==> config.mk <==
export PLATFORM = ihp-sg13g2
export DESIGN_NAME = axil_gfi_fifo_kopru
export DESIGN_NICKNAME = d
export VERILOG_FILES = /design/src/rtl/axil_gfi_fifo_kopru.sv
export SDC_FILE = /design/constraint.sdc
export NUM_CORES = 1
export LEC_CHECK = 0
export ABC_CLOCK_PERIOD_IN_PS = 1700
export BUFFER_PORTS_ARGS = -buffer_cell sg13g2_buf_2
export CORE_UTILIZATION = 57
export CTS_CLUSTER_SIZE = 4
export DETAILED_ROUTE_END_ITERATION = 8
export GPL_ROUTABILITY_DRIVEN = 1
export PLACE_DENSITY = 0.81
export SLEW_MARGIN = 20
export SYNTH_ARGS = -nofsm -noshare
export SYNTH_HDL_FRONTEND = slang
export SYNTH_SLANG_ARGS = --single-unit
==> constraint.sdc <==
create_clock -name ACLK -period 1.7 [get_ports ACLK]
set_input_delay 0.085 -clock ACLK [delete_from_list [all_inputs] [get_ports ACLK]]
set_output_delay 0.085 -clock ACLK [all_outputs]
set_load 0.01 [all_outputs]
==> src/rtl/axil_gfi_fifo_kopru.sv <==
// AXI4-Lite slave bridging the CPU bus to a coprocessor's GFA komut/veri ports.
// Command FIFO is filled by AXI writes to 0x0; the data FIFO is drained by AXI
// reads of 0x0; 0x4 reads a status word; every other access gets SLVERR.
`timescale 1ns/1ps
module axil_gfi_fifo_kopru #(
    parameter int         ADRES_BIT  = 32,
    parameter int         VERI_BIT   = 32,
    parameter int         KOMUT_DER  = 4,
    parameter int         VERI_DER   = 4,
    parameter logic [7:0] STRB_DOLGU = 8'hFF
) (
    input  logic                    ACLK,
    input  logic                    ARESETn,
    input  logic [ADRES_BIT-1:0]    AWADDR,
    input  logic [2:0]              AWPROT,
    input  logic                    AWVALID,
    output logic                    AWREADY,
    input  logic [VERI_BIT-1:0]     WDATA,
    input  logic [VERI_BIT/8-1:0]   WSTRB,
    input  logic                    WVALID,
    output logic                    WREADY,
    output logic                    BVALID,
    output logic [1:0]              BRESP,
    input  logic                    BREADY,
    input  logic [ADRES_BIT-1:0]    ARADDR,
    input  logic [2:0]              ARPROT,
    input  logic                    ARVALID,
    output logic                    ARREADY,
    output logic [VERI_BIT-1:0]     RDATA,
    output logic [1:0]              RRESP,
    output logic                    RVALID,
    input  logic                    RREADY,
    output logic [VERI_BIT-1:0]     komut,
    output logic                    komut_gecerli,
    input  logic                    komut_hazir,
    input  logic [VERI_BIT-1:0]     veri,
    input  logic                    veri_gecerli,
    output logic                    veri_hazir
);

    localparam int unsigned     NB     = VERI_BIT / 8;
    localparam int              KPW    = (KOMUT_DER > 1) ? $clog2(KOMUT_DER) : 1;
    localparam int              VPW    = (VERI_DER > 1) ? $clog2(VERI_DER) : 1;
    localparam logic [7:0]      K_DER8 = 8'(KOMUT_DER);
    localparam logic [7:0]      V_DER8 = 8'(VERI_DER);
    localparam logic [KPW-1:0]  K_SON  = KPW'(KOMUT_DER - 1);
    localparam logic [VPW-1:0]  V_SON  = VPW'(VERI_DER - 1);

    // Write-side holding registers
    logic                   aw_tutuldu, w_tutuldu;
    logic [1:0]             aw_adr;
    logic [VERI_BIT-1:0]    w_veri;
    logic [NB-1:0]          w_strb;
    logic [VERI_BIT-1:0]    k_birlesik;

    // FIFO storage and bookkeeping
    logic [VERI_BIT-1:0]    k_mem [KOMUT_DER];
    logic [VERI_BIT-1:0]    v_mem [VERI_DER];
    logic [KPW-1:0]         k_yaz, k_oku;
    logic [VPW-1:0]         v_yaz, v_oku;
    logic [7:0]             k_say, v_say;

    logic aw_hs, w_hs, ar_hs, yaz_hazir;
    logic k_push, k_pop, v_push, v_pop, k_dolu, v_bos, v_dolu;
    logic [31:0] durum;

    // AWPROT/ARPROT and undecoded address bits carry no meaning here
    logic unused_ok;
    assign unused_ok = ^{AWPROT, ARPROT, AWADDR[ADRES_BIT-1:4], AWADDR[1:0],
                         ARADDR[ADRES_BIT-1:4], ARADDR[1:0]};

    assign AWREADY       = ARESETn & ~aw_tutuldu & ~BVALID;
    assign WREADY        = ARESETn & ~w_tutuldu & ~BVALID;
    assign ARREADY       = ARESETn & ~RVALID;
    assign aw_hs         = AWVALID & AWREADY;
    assign w_hs          = WVALID & WREADY;
    assign ar_hs         = ARVALID & ARREADY;

    assign k_dolu        = (k_say == K_DER8);
    assign v_bos         = (v_say == 8'd0);
    assign v_dolu        = (v_say == V_DER8);
    assign komut_gecerli = (k_say != 8'd0);
    assign komut         = komut_gecerli ? k_mem[k_oku] : '0;
    assign veri_hazir    = ARESETn & ~v_dolu;

    assign yaz_hazir     = aw_tutuldu & w_tutuldu & ~BVALID;
    assign k_push        = yaz_hazir & (aw_adr == 2'd0) & ~k_dolu;
    assign k_pop         = komut_gecerli & komut_hazir;
    assign v_push        = veri_gecerli & veri_hazir;
    assign v_pop         = ar_hs & (ARADDR[3:2] == 2'd0) & ~v_bos;

    assign durum         = {14'd0, v_bos, k_dolu, v_say, k_say};

    // Byte lanes without a strobe are replaced by the fill byte
    always_comb begin
        k_birlesik = '0;
        for (int unsigned i = 0; i < NB; i++)
            k_birlesik[i*8 +: 8] = w_strb[i] ? w_veri[i*8 +: 8] : STRB_DOLGU;
    end

    // AW/W capture, push decision and B response
    always_ff @(posedge ACLK or negedge ARESETn) begin
        if (!ARESETn) begin
            aw_tutuldu <= 1'b0;
            w_tutuldu  <= 1'b0;
            aw_adr     <= '0;
            w_veri     <= '0;
            w_strb     <= '0;
            BVALID     <= 1'b0;
            BRESP      <= 2'b00;
        end else begin
            if (aw_hs) begin
                aw_tutuldu <= 1'b1;
                aw_adr     <= AWADDR[3:2];
            end
            if (w_hs) begin
                w_tutuldu <= 1'b1;
                w_veri    <= WDATA;
                w_strb    <= WSTRB;
            end
            if (yaz_hazir) begin
                if (aw_adr != 2'd0) begin
                    BVALID <= 1'b1;
                    BRESP  <= 2'b10;
                end else if (!k_dolu) begin
                    BVALID <= 1'b1;
                    BRESP  <= 2'b00;
                end
            end else if (BVALID && BREADY) begin
                BVALID     <= 1'b0;
                aw_tutuldu <= 1'b0;
                w_tutuldu  <= 1'b0;
            end
        end
    end

    // AR decode and R response held until RREADY
    always_ff @(posedge ACLK or negedge ARESETn) begin
        if (!ARESETn) begin
            RVALID <= 1'b0;
            RDATA  <= '0;
            RRESP  <= 2'b00;
        end else if (ar_hs) begin
            RVALID <= 1'b1;
            case (ARADDR[3:2])
                2'd0: begin
                    if (!v_bos) begin
                        RDATA <= v_mem[v_oku];
                        RRESP <= 2'b00;
                    end else begin
                        RDATA <= '0;
                        RRESP <= 2'b10;
                    end
                end
                2'd1: begin
                    RDATA <= VERI_BIT'(durum);
                    RRESP <= 2'b00;
                end
                default: begin
                    RDATA <= '0;
                    RRESP <= 2'b10;
                end
            endcase
        end else if (RVALID && RREADY) begin
            RVALID <= 1'b0;
        end
    end

    // Command FIFO storage
    always_ff @(posedge ACLK) begin
        if (k_push) k_mem[k_yaz] <= k_birlesik;
    end

    // Command FIFO pointers and occupancy
    always_ff @(posedge ACLK or negedge ARESETn) begin
        if (!ARESETn) begin
            k_yaz <= '0;
            k_oku <= '0;
            k_say <= '0;
        end else begin
            if (k_push) k_yaz <= (k_yaz == K_SON) ? '0 : k_yaz + 1'b1;
            if (k_pop)  k_oku <= (k_oku == K_SON) ? '0 : k_oku + 1'b1;
            if (k_push && !k_pop)      k_say <= k_say + 8'd1;
            else if (!k_push && k_pop) k_say <= k_say - 8'd1;
        end
    end

    // Data FIFO storage
    always_ff @(posedge ACLK) begin
        if (v_push) v_mem[v_yaz] <= veri;
    end

    // Data FIFO pointers and occupancy
    always_ff @(posedge ACLK or negedge ARESETn) begin
        if (!ARESETn) begin
            v_yaz <= '0;
            v_oku <= '0;
            v_say <= '0;
        end else begin
            if (v_push) v_yaz <= (v_yaz == V_SON) ? '0 : v_yaz + 1'b1;
            if (v_pop)  v_oku <= (v_oku == V_SON) ? '0 : v_oku + 1'b1;
            if (v_push && !v_pop)      v_say <= v_say + 8'd1;
            else if (!v_push && v_pop) v_say <= v_say - 8'd1;
        end
    end

endmodule

After elaboration in Yosys (flattened, before gate mapping)
Memories as Yosys holds them, arrays and structs flattened. Cells that the tools add are included.

Register bits: 102. Bits in writable memories: 256. Input port bits: 147. Output and inout port bits: 75. Logic and storage cells: 115. Memories: 2.

Memories: k_mem (words 4, bits a word 32, read ports 1, clocked after Yosys merged registers in 0, wr ports 1, line 57) `logic [VERI_BIT-1:0] k_mem [KOMUT_DER];`; v_mem (words 4, bits a word 32, read ports 1, clocked after Yosys merged registers in 0, wr ports 1, line 58) `logic [VERI_BIT-1:0] v_mem [VERI_DER];`.

$add $sub $neg: 8. Equality and inequality tests: 9. Muxes and demuxes: 35. Bitwise gates (word level): 24. Reduce and logical (&&, ||, !) cells: 21.

Operator list (count): $mux W32 (2); $mux W8 (8); $pmux W32 S2 (1); $and A1 B1 Y1 (17); $add A8 B1 Y8 const B (2); $eq A8 B3 Y1 const B (2); $mux W1 (16); $sub A8 B1 Y8 const B (2); $mux W2 (7); $reduce_bool A2 Y1 (5); $add A2 B1 Y2 const B (4); $eq A2 B2 Y1 const B (4); $logic_not A8 Y1 (1); $reduce_bool A8 Y1 (1); $not A1 Y1 (7); $logic_and A1 B1 Y1 (6); $logic_not A1 Y1 (4); $logic_not A2 Y1 (2); $pmux W2 S2 (1); $reduce_and A2 Y1 (2); $ne A3 B2 Y1 const B (1); $eq A2 B1 Y1 const B (1); $ne A2 B1 Y1 const B (1).

Logic depth before layout (Yosys ltp)
Gate-level depths: netlist of the first run.

Word-level depth: 8. Depth in mapped cells: 11. Gate-level depth less buffers: 6.

Worst setup path before layout of the first run
Ideal clock, no wire load.

Kind: flip-flop to flip-flop. Start point: register k_say[4]. End point: memory k_mem[1][10]. Setup time: 128 ps. Data arrival time: 1170 ps. Required time: 1572 ps. Path slack: 403 ps. Stages on the path, launching flop included: 12. Buffers on the path: 5. Clock period less this slack: 1297 ps. Path through: dfrbpq_1 -> buf_8 -> nor4_2 -> and3_1 -> buf_8 -> nor2_2 -> nand3b_1 -> buf_4 -> buf_16 -> buf_16 -> nand2_1 -> o21ai_1.

Longest elaborated chain between the ends: 5.

Ends and longest elaborated chain: start: declaration (line 61) `logic [7:0] k_say, v_say;`; start signal: assignment (line 183) `if (k_push && !k_pop) k_say <= k_say + 8'd1;`; start signal: assignment (line 184) `else if (!k_push && k_pop) k_say <= k_say - 8'd1;`; $eq A8 B3 Y1 (line 79) `assign k_dolu = (k_say == K_DER8);`; $not A1 Y1 (line 87) `assign k_push = yaz_hazir & (aw_adr == 2'd0) & ~k_dolu;`; $and A1 B1 Y1 (line 87); $mux W1 (line 171) `if (k_push) k_mem[k_yaz] <= k_birlesik;`; $mux W1 (implied by the code) (line 171); end: declaration (line 57).

Every way passes these cells.

Worst setup path after layout of the first run
Start point: register v_say[3]. End point: memory v_mem[0][28].

Longest elaborated chain between the ends: 6.

Ends and longest elaborated chain: start: declaration (line 61); start signal: assignment (line 202) `if (v_push && !v_pop) v_say <= v_say + 8'd1;`; start signal: assignment (line 203) `else if (!v_push && v_pop) v_say <= v_say - 8'd1;`; $eq A8 B3 Y1 (line 81) `assign v_dolu = (v_say == V_DER8);`; $not A1 Y1 (line 84) `assign veri_hazir = ARESETn & ~v_dolu;`; $and A1 B1 Y1 (line 84); $and A1 B1 Y1 (line 89) `assign v_push = veri_gecerli & veri_hazir;`; $mux W1 (line 190) `if (v_push) v_mem[v_yaz] <= veri;`; $mux W1 (implied by the code) (line 190); end: declaration (line 58).

Every way passes these cells.

==> run_results.csv, run 1 <==
group,metric,value,unit
worst_setup_path,crit_family,"simple AND/OR/NAND/NOR gates",
placement,gp_congestion,0.493,
floorplanning,rows,59,
worst_setup_path,path_max_fanout,8,
worst_hold_path,min_from,"komut_hazir",
sta,hold_viol,0,
sta,finalSetupTns,0,ns
synthesis,syn_inst,1248,
cells_and_area,layout_common_cells,"dfrbpq_1 (353), tiehi (256), buf_2 (181)",
cells_and_area,layout.cells.non_filler,1913,
sta,final_max_slew_viol_count,0,
sta,post-route-min-period,1.61,ns
worst_setup_path,criticalPathCategory,"flip-flop to flip-flop",
global_route,first_global_vias,12200,
synthesis,syn_avg_cell_area,23.5,µm²
floorplanning,die_area,68500,µm²
drt,via_count,11600,
worst_setup_path,r2r_cells,6,
clock_tree,cts.clk_slew.worst_paths,0.02,ns
synthesis,synth.distinct_cells,35,
cells_and_area,layout.nets,2055,
power_and_ir_drop,power,39.6,mW
synthesis,synth-seq-area-share,0.595,
sta,slew_headroom,0.824,
clock_tree,cts_max_path_buffers,3,
global_route,antenna_found_initial,0,
drt,metal2_length,34.3,mm
drt,wl_metal3,22.2,mm
floorplanning,fp.dieH,262,µm
drt,drtIter0Drc,589,
drt,drt_wl_total,59.1,mm
floorplanning,start_util,0.581,
drt,post-route-drc-count,0,
worst_hold_path,hold_class,"input pin to flip-flop",
worst_hold_path,whs_endpoint,"k_say[1]$_DFFE_PN0P_",
sta,grt_setup_unrepaired,"no",
outcome,violations,"max-fanout violations",
worst_setup_path,critPathRequiredTime,1.97,ns
worst_setup_path,startpoint_type,"flip-flop",
floorplanning,nWellTaps,0,
clock_tree,htree_levels,4,
worst_setup_path,cp_slowest_stage_delay,0.36,ns
worst_setup_path,r2r-end,"v_mem[0][28]$_DFFE_PP_",
global_route,grt_pass1_wl,90.3,mm
sta,timing.fmax,621,MHz
sta,drv_fanout,1,
drt,viasPerCell,6.08,
worst_setup_path,crit_buf_inv,1,
synthesis,synthTopCellsByArea,"dfrbpq_1 (59%), mux2_1 (11%), mux4_1 (8.3%)",
drt,routedWlPerCell,30.9,µm
floorplanning,die_x,262,µm
clock_tree,cts_tree,"done",
sta,finalCritPeriodShare,0.947,
worst_setup_path,r2r_start,"v_say[3]$_DFFE_PN0P_",
floorplanning,ios,222,
clock_tree,cts.sinks,356,
cells_and_area,final_common_cell,"dfrbpq_1",
drt,drt-pass1-iter-count,4,
sta,clock_skew,0.00886,ns
worst_setup_path,reg2reg_setup_slack,0.09,ns
drt,top_layer,"Metal5",
worst_hold_path,min_path_cells,5,
power_and_ir_drop,powerDensity,1020,nW/µm²
clock_tree,clk-insertion-delay-late,0.40,ns
worst_setup_path,path_cells,"nor3_2 > nand3_1 > nand2b_1 > nor3_2 > buf_1 > mux2_1",
synthesis,syn_area,29300,µm²
synthesis,ys.warnings.count,1,
sta,fin_ws,0.0909,ns
worst_setup_path,cpMostUsedCell,"nor3_2",
power_and_ir_drop,ir_drop,18.2,mV
cells_and_area,drive_gt1_frac,0.170,
outcome,outcome,"complete, but fails checks",
worst_setup_path,cp_data_arrival_time,1.88,ns
synthesis,ys_ff_latch,356,
global_route,grt.total_usage,0.112,
floorplanning,design.core.area,50400,µm²
global_route,grt_start_max_net_pins,17,
clock_tree,cts_buffers,106,
drt,drtAntennaViolNets,0,
drt,routed-wl-metal4,2.51,mm
placement,portBuffers,153,
synthesis,yosysTopAreaCell,"dfrbpq_1",
global_route,grt_overflow,0,
power_and_ir_drop,total_leakage_power,1120,nW
synthesis,synthFlopType,"dfrbpq_1",
placement,dpl.hpwl,37.7,mm
cells_and_area,diodes,0,
worst_setup_path,cpMaxStageDelayCell,"nor3_2",
run,drv_cap,0,
placement,numPlacedInstances,1706,
placement,pre_cts_slack,0.0977,ns
clock_tree,cts.root.buffer_cell,"buf_8",
worst_setup_path,crit_path_end_kind,"flip-flop",
synthesis,yosys.area.top_type_share,0.595,
sta,setup_viol,0,
cells_and_area,syn2layout_area_growth,33.0,%
sta,worstMarginPinSlew,0.441,ns
## metal layers
layer / vias to the layer above / GRT usage
Metal5: - / 0
Metal4: 3 / 0.00667
Metal3: 314 / 0.149
Metal2: 5504 / 0.311
Metal1: 5814 / -
## registers in the layout, indices dropped and copies added, names as in the netlist, 2 cells and up
register	count
v_say	8
k_mem	128
aw_adr	2
v_mem	128
v_oku	2
v_yaz	2
k_yaz	2
w_veri	32
w_strb	4
k_say	8
k_oku	2
RDATA	32
## how the worst max path moves through the flow
| stage | startpoint | to | slack (ns) | cells after the start |
|---|---|---|---|---|
| after floorplan | k_say[4]$_DFFE_PN0P_ | k_mem[1][10]$_DFFE_PP_ | 0.40 | 11 |
| after CTS | v_say[3]$_DFFE_PN0P_ | v_mem[1][14]$_DFFE_PP_ | 0.02 | 6 |
| after global placement | v_say[1]$_DFFE_PN0P_ | v_mem[2][22]$_DFFE_PP_ | 0.16 | 6 |
| after global routing | k_oku[0]$_DFFE_PN0P_ | komut[26] | 0.002 | 4 |
| after detailed placement | BVALID$_DFFE_PN0P_ | k_mem[3][23]$_DFFE_PP_ | 0.1 | 10 |
| final | v_say[3]$_DFFE_PN0P_ | v_mem[0][28]$_DFFE_PP_ | 0.09 | 6 |
## repair_timing
item                       4_1_cts  5_1_grt
cloned                           0        0
setup endpoints to repair       31       90
setup buffers                    2       11
pin swaps                        2        8
hold buffers                    81        0
resized for setup                5        9
hold endpoints to repair       176        0
## cells by family after synthesis
group	after synthesis	share of synthesized area
DFF	356	0.595
muxes	234	0.188
buffers and inverters	124	0.0532
and+or+nand+nor	324	0.0920
xor gates and xnor gates	20	0.00990
other	2	0.000495
AOI/OAI and AO/OA	188	0.0611
## synthesized netlist by cell type, types with 5 or more instances
master,instances
a21oi_1,38
nor3_2,5
a22oi_1,38
nor3_1,8
inv_1,26
dfrbpq_1,356
xnor2_1,18
mux4_1,64
mux2_1,170
nand4_1,5
nor2b_1,37
buf_8,30
buf_2,24
and2_1,43
nor2_1,51
nand2_1,146
buf_1,33
nand3b_1,5
buf_4,8
o21ai_1,108
nand3_1,11
## area by class of cell
type / count / area (µm²)
clock buffer: 113 / 5100
fill: 1685 / 11400
inverter: 26 / 147
multi-input combinational: 766 / 10300
sequential: 356 / 17400
tie: 258 / 1870
timing repair buffer: 394 / 4110
## worst reg2reg max path, delay by kind of cell, from the launching register on
family | cells | stage delay (ns)
multiplexers | 1 | 0.23
buffers and inverters | 1 | 0.34
flip-flops | 1 | 0.27
AND/OR/NAND/NOR | 4 | 0.63
## metrics by stage
step | area [µm²] | hold slack [ns] | util
after floorplan | 31200 | 0.159 | -
after global routing | 39000 | 0.0396 | 0.773
after detailed placement | 32400 | 0.227 | 0.643
after global placement | 32400 | 0.220 | 0.643
final | 39000 | 0.0593 | 0.773
after CTS | 38900 | 0.00520 | 0.771
## power breakdown
part	internal (mW)	switching (mW)	total, mW
Combinational	4.71	3.58	8.30
Sequential	16.6	1.67	18.3
Clock	9.56	3.43	13.0
Total	30.9	8.68	39.6
(Power assumes the default switching activity.)
==> run 2: changes to the inputs <==
--- a/config.mk
+++ b/config.mk
@@ -5,13 +5,15 @@
 export SDC_FILE = /design/constraint.sdc
 export NUM_CORES = 1
 export LEC_CHECK = 0
+export ABC_AREA = 1
 export ABC_CLOCK_PERIOD_IN_PS = 1700
 export BUFFER_PORTS_ARGS = -buffer_cell sg13g2_buf_2
-export CORE_UTILIZATION = 57
+export CAP_MARGIN = 20
+export CORE_UTILIZATION = 58
 export CTS_CLUSTER_SIZE = 4
 export DETAILED_ROUTE_END_ITERATION = 8
 export GPL_ROUTABILITY_DRIVEN = 1
-export PLACE_DENSITY = 0.81
+export PLACE_DENSITY = 0.82
 export SLEW_MARGIN = 20
 export SYNTH_ARGS = -nofsm -noshare
 export SYNTH_HDL_FRONTEND = slang
==> run_results.csv, run 2 <==
group,metric,value,unit
outcome,outcome,"complete, but fails checks",
outcome,violations,"max-fanout violations",
drt,post-route-drc-count,0,
cells_and_area,final_core_util,0.810,
run,drv_cap,0,
synthesis,yosysTopAreaCell,"dfrbpq_1",
drt,drtAntennaViolNets,0,
floorplanning,nWellTaps,0,
synthesis,syn_avg_cell_area,16.4,µm²
placement,portBuffers,153,
floorplanning,die_area,69200,µm²
placement,gp_congestion,0.494,
sta,finalCritPeriodShare,0.975,
power_and_ir_drop,powerDensity,961,nW/µm²
power_and_ir_drop,ir_drop,46.1,mV
synthesis,syn_inst,1843,
synthesis,syn_area,30200,µm²
sta,worstMarginPinSlew,0.260,ns
clock_tree,cts_tree,"done",
worst_setup_path,critPathRequiredTime,1.97,ns
global_route,grt.total_usage,0.127,
global_route,grt_start_max_net_pins,17,
clock_tree,cts.sinks,356,
synthesis,ys_ff_latch,356,
clock_tree,htree_levels,4,
floorplanning,start_util,0.595,
cells_and_area,final_common_cell,"nand2_1",
synthesis,synth_common_cells,"nand2_1 (373), dfrbpq_1 (356), o21ai_1 (349)",
floorplanning,rows,59,
sta,fin_ws,0.0427,ns
global_route,grt_pass1_wl,105,mm
sta,slew_headroom,0.896,
cells_and_area,diodes,0,
synthesis,synth.distinct_cells,32,
floorplanning,ios,222,
cells_and_area,drive_gt1_frac,0.146,
worst_hold_path,hold_class,"input pin to asynchronous set/reset pin",
cells_and_area,layout.cells.non_filler,2570,
sta,timing.fmax,603,MHz
worst_setup_path,criticalPathCategory,"flip-flop to flip-flop",
placement,pre_cts_slack,-0.0769,ns
placement,numPlacedInstances,2350,
floorplanning,design.core.area,50700,µm²
drt,via_count,15500,
synthesis,synth.most_common_cell,"nand2_1",
sta,drv_fanout,1,
drt,viasPerCell,6.02,
sta,grt_setup_unrepaired,"yes",
worst_setup_path,path_max_fanout,6,
sta,timing.hold.ws,0.0670,ns
worst_setup_path,cp_data_arrival_time,1.92,ns
cells_and_area,layout_common_cells,"nand2_1 (370), dfrbpq_1 (350), o21ai_1 (349)",
synthesis,synth-seq-area-share,0.578,
clock_tree,cts.clk_slew.worst_paths,0.02,ns
global_route,first_global_vias,15000,
clock_tree,cts_buffers,106,
placement,dpl.hpwl,44.1,mm
sta,clock_skew,0.00892,ns
cells_and_area,layout.nets,2712,
worst_setup_path,crit_path_end_kind,"flip-flop",
cells_and_area,largest_registers,"k_mem x128, v_mem x128",
synthesis,synthTopCellsByArea,"dfrbpq_1 (58%), o21ai_1 (10%), nand2_1 (9.0%)",
drt,drt_wl_total,68.2,mm
worst_setup_path,startpoint_type,"flip-flop",
sta,setup_viol,0,
cells_and_area,syn2layout_area_growth,36.2,%
drt,routedWlPerCell,26.5,µm
drt,drt-pass1-iter-count,5,
global_route,grt_overflow,0,
floorplanning,die_x,263,µm
sta,post-route-min-period,1.66,ns
floorplanning,fp.dieH,263,µm
power_and_ir_drop,total_leakage_power,1010,nW
synthesis,synthFlopType,"dfrbpq_1",
global_route,antenna_found_initial,0,
clock_tree,cts_max_path_buffers,3,
clock_tree,clk-insertion-delay-late,0.40,ns
drt,drtIter0Drc,1255,
sta,final_max_slew_viol_count,0,
synthesis,yosys.area.top_type_share,0.578,
clock_tree,cts.root.buffer_cell,"buf_8",
sta,hold_viol,0,
synthesis,ys.warnings.count,1,
-- run 2: stage by stage --
step           instance area, µm²  power, mW  TNS (ns)
4_1_cts                     40800       39.0  -0.00190
3_5_place_dp                34400       25.6     -1.33
3_3_place_gp                34400       25.1         0
2_1_floorplan               32000       22.5         0
6_report                    41100       39.5         0
5_1_grt                     41100       41.0    -0.260
-- run 2: cells by family after synthesis --
logic type | Yosys count | synth area share
simple gates | 524 | 0.134
compound gates | 522 | 0.162
flops | 356 | 0.578
buf+inv | 347 | 0.0727
mux | 72 | 0.0433
xor+xnor | 20 | 0.00962
other cells | 2 | 0.000481
-- run 2: routing by layer --
layer   global-route usage  wire length (µm)
Metal5                   0                 0
Metal4             0.00386              4240
Metal3               0.172             25900
Metal2               0.350             38100
-- run 2: area by class of cell --
class                      count  area, µm²
timing repair buffer         483       4830
multi-input combinational   1138      10600
fill                        1713       9660
clock buffer                 113       5100
inverter                     222       1250
tie                          258       1870
sequential                   356      17500
-- run 2: worst max-delay path: stages, from the launching register on --
cell      delay, ns
dfrbpq_2       0.19
nor2_2         0.07
nand3_1        0.14
nor2_1         0.11
nand2_2        0.08
nand2_2        0.09
nand2_2        0.15
xnor2_1        0.18
buf_1          0.11
nand4_1        0.12
nand2b_1       0.08
o21ai_1        0.07
a21o_1         0.11
o21ai_1        0.03
-- run 2: timing repair --
| item | 4_1_cts | 5_1_grt |
|---|---|---|
| endpoints found under the setup margin | 86 | 180 |
| hold endpoints to repair | 175 | 0 |
| setup buffers | 0 | 29 |
| resized for setup | 6 | 38 |
| hold buffers | 78 | 0 |
| pin swaps | 0 | 20 |
-- run 2: worst paths after layout --
path,startpoint,end,slack (ns),depth (start not counted)
setup / recovery,k_say[4]$_DFFE_PN0P_,k_say[6]$_DFFE_PN0P_,0.04,13
hold / removal,ARESETn,RDATA[4]$_DFFE_PN0P_,0.07,2
setup reg to reg,k_say[4]$_DFFE_PN0P_,k_say[6]$_DFFE_PN0P_,0.04,13
hold reg to reg,v_mem[2][27]$_DFFE_PP_,v_mem[2][27]$_DFFE_PP_,0.29,2
max in group asynchronous,ARESETn,w_strb[3]$_DFFE_PN0P_,0.52,6
min in group ACLK,veri_gecerli,v_yaz[0]$_DFFE_PN0P_,0.07,5
-- run 2: report_power, final --
part,switching (mW),total (mW),internal [mW]
registers,1.28,17.5,16.3
clock network,3.47,13.0,9.56
logic,5.38,8.90,3.51
==> run 3: changes to the inputs <==
--- a/config.mk
+++ b/config.mk
@@ -13,6 +13,7 @@
 export CTS_CLUSTER_SIZE = 4
 export DETAILED_ROUTE_END_ITERATION = 8
 export GPL_ROUTABILITY_DRIVEN = 1
+export MAX_ROUTING_LAYER = Metal4
 export PLACE_DENSITY = 0.82
 export SLEW_MARGIN = 20
 export SYNTH_ARGS = -nofsm -noshare
==> run_results.csv, run 3 (synthesized netlist as in run 2, its figures left out) <==
group,metric,value,unit
outcome,outcome,"complete, but fails checks",
outcome,violations,"max-fanout violations",
cells_and_area,layout.cells.non_filler,2566,
clock_tree,cts_max_path_buffers,3,
power_and_ir_drop,ir_drop,45.6,mV
placement,gp_congestion,0.612,
drt,post-route-drc-count,0,
drt,routedWlPerCell,26.6,µm
floorplanning,die_area,69200,µm²
worst_setup_path,r2r_cells,18,
worst_setup_path,criticalPathCategory,"flip-flop to flip-flop",
clock_tree,htree_levels,4,
floorplanning,design.core.area,50700,µm²
floorplanning,ios,222,
run,drv_cap,0,
sta,setup_viol,0,
cells_and_area,layout_common_cells,"nand2_1 (371), dfrbpq_1 (350), o21ai_1 (349)",
global_route,first_global_vias,15100,
drt,drt_wl_total,68.1,mm
sta,post-route-min-period,1.66,ns
sta,clock_skew,0.00856,ns
clock_tree,cts_tree,"done",
clock_tree,clk-insertion-delay-late,0.40,ns
power_and_ir_drop,powerDensity,961,nW/µm²
worst_setup_path,crit_start,"k_say[4]$_DFFE_PN0P_",
global_route,grt_pass1_wl,106,mm
floorplanning,fp.dieH,263,µm
worst_setup_path,reg2reg_setup_slack,0.04,ns
clock_tree,cts_buffers,106,
global_route,grt_start_max_net_pins,17,
drt,drtIter0Drc,1221,
clock_tree,cts.sinks,356,
power_and_ir_drop,total_leakage_power,1010,nW
cells_and_area,layout.nets,2708,
cells_and_area,final_common_cell,"nand2_1",
global_route,antenna_found_initial,0,
cells_and_area,drive_gt1_frac,0.147,
drt,drt-pass1-iter-count,5,
worst_setup_path,cp_data_arrival_time,1.94,ns
sta,worstMarginPinSlew,0.267,ns
sta,timing.hold.ws,0.0548,ns
floorplanning,nWellTaps,0,
worst_setup_path,r2r_start,"k_say[4]$_DFFE_PN0P_",
sta,slew_headroom,0.893,
worst_setup_path,critPathRequiredTime,1.97,ns
worst_setup_path,path_max_fanout,6,
worst_setup_path,crit_path_end_kind,"flip-flop",
sta,drv_fanout,1,
floorplanning,die_x,263,µm
drt,drtAntennaViolNets,0,
clock_tree,cts.root.buffer_cell,"buf_8",
clock_tree,cts.clk_slew.worst_paths,0.02,ns
power_and_ir_drop,power,39.4,mW
placement,portBuffers,153,
floorplanning,rows,59,
placement,dpl.hpwl,44.1,mm
placement,numPlacedInstances,2350,
sta,finalCritPeriodShare,0.979,
global_route,grt_overflow,0,
sta,hold_viol,0,
drt,via_count,15400,
global_route,grt.total_usage,0.175,
sta,grt_setup_unrepaired,"yes",
drt,routed-wl-metal4,4.16,mm
cells_and_area,largest_registers,"k_mem x128, v_mem x128",
cells_and_area,diodes,0,
sta,final_max_slew_viol_count,0,
sta,timing.fmax,601,MHz
drt,top_layer,"Metal4",
cells_and_area,syn2layout_area_growth,36.1,%
worst_hold_path,hold_class,"input pin to asynchronous set/reset pin",
floorplanning,start_util,0.595,
worst_setup_path,startpoint_type,"flip-flop",
drt,wl_metal3,25.9,mm
drt,viasPerCell,6.00,
drt,metal2_length,38.1,mm
## run 3: cell count changes in the layout (fill, tap and decap cells not counted), sizes merged
| cell | change |
|---|---|
| buf | -4 |
## run 3: final timing paths
path | endpoint
worst max-delay path | k_say[7]$_DFFE_PN0P_
worst min register to register | v_mem[2][27]$_DFFE_PP_
worst max register to register | k_say[7]$_DFFE_PN0P_
worst min-delay path | RDATA[4]$_DFFE_PN0P_
max in group asynchronous | w_strb[0]$_DFFE_PN0P_
min in group ACLK | v_yaz[0]$_DFFE_PN0P_
## run 3: report_power, final
| group | total (mW) | internal, mW | switching, mW |
|---|---|---|---|
| sequential | 17.5 | 16.3 | 1.28 |
| combinational | 8.88 | 3.50 | 5.38 |
| clock | 13.0 | 9.56 | 3.46 |
| total | 39.4 | 29.3 | 10.1 |
## run 3: metrics by stage
stage               setup WS, ns  utilization  cell area, µm²  setup TNS, ns
floorplan                  0.195            -           32000              0
global placement          0.0418        0.677           34400              0
detailed placement       -0.0769        0.677           34400          -1.33
CTS                     -0.00190        0.803           40800       -0.00190
global route             -0.0898        0.809           41100         -0.334
finish                    0.0355        0.809           41100              0
## run 3: worst max-delay path: stages, from the launching register on
cell	delay [ns]
dfrbpq_2	0.19
nor2_2	0.07
nand3_1	0.15
nor2_1	0.11
nand2_2	0.08
nand2_2	0.09
nand2_2	0.14
inv_4	0.05
nor2_2	0.05
inv_1	0.05
o21ai_1	0.08
nand2_2	0.05
nand3_1	0.14
nand2_2	0.07
nor2_2	0.04
nand3_1	0.05
nand2_1	0.06
nand2_1	0.04
nand2_1	0.05
## run 3: per-layer routing
layer	track usage	vias up
Metal1	-	7502
Metal2	0.350	7207
Metal3	0.172	678
Metal4	0.00486	0
Metal5	-	-
## run 3: final cells by class
type	instances	area (µm²)
timing repair buffer	479	4830
tie	258	1870
fill	1714	9680
clock buffer	113	5100
sequential	356	17500
inverter	222	1240
multi-input combinational	1138	10600
## run 3: timing repair
action / CTS / global route
endpoints found under the hold margin: 175 / 0
setup buffers: 0 / 25
hold buffers: 78 / 0
setup endpoints to repair: 86 / 180
pin swaps: 0 / 17
resized for setup: 6 / 36
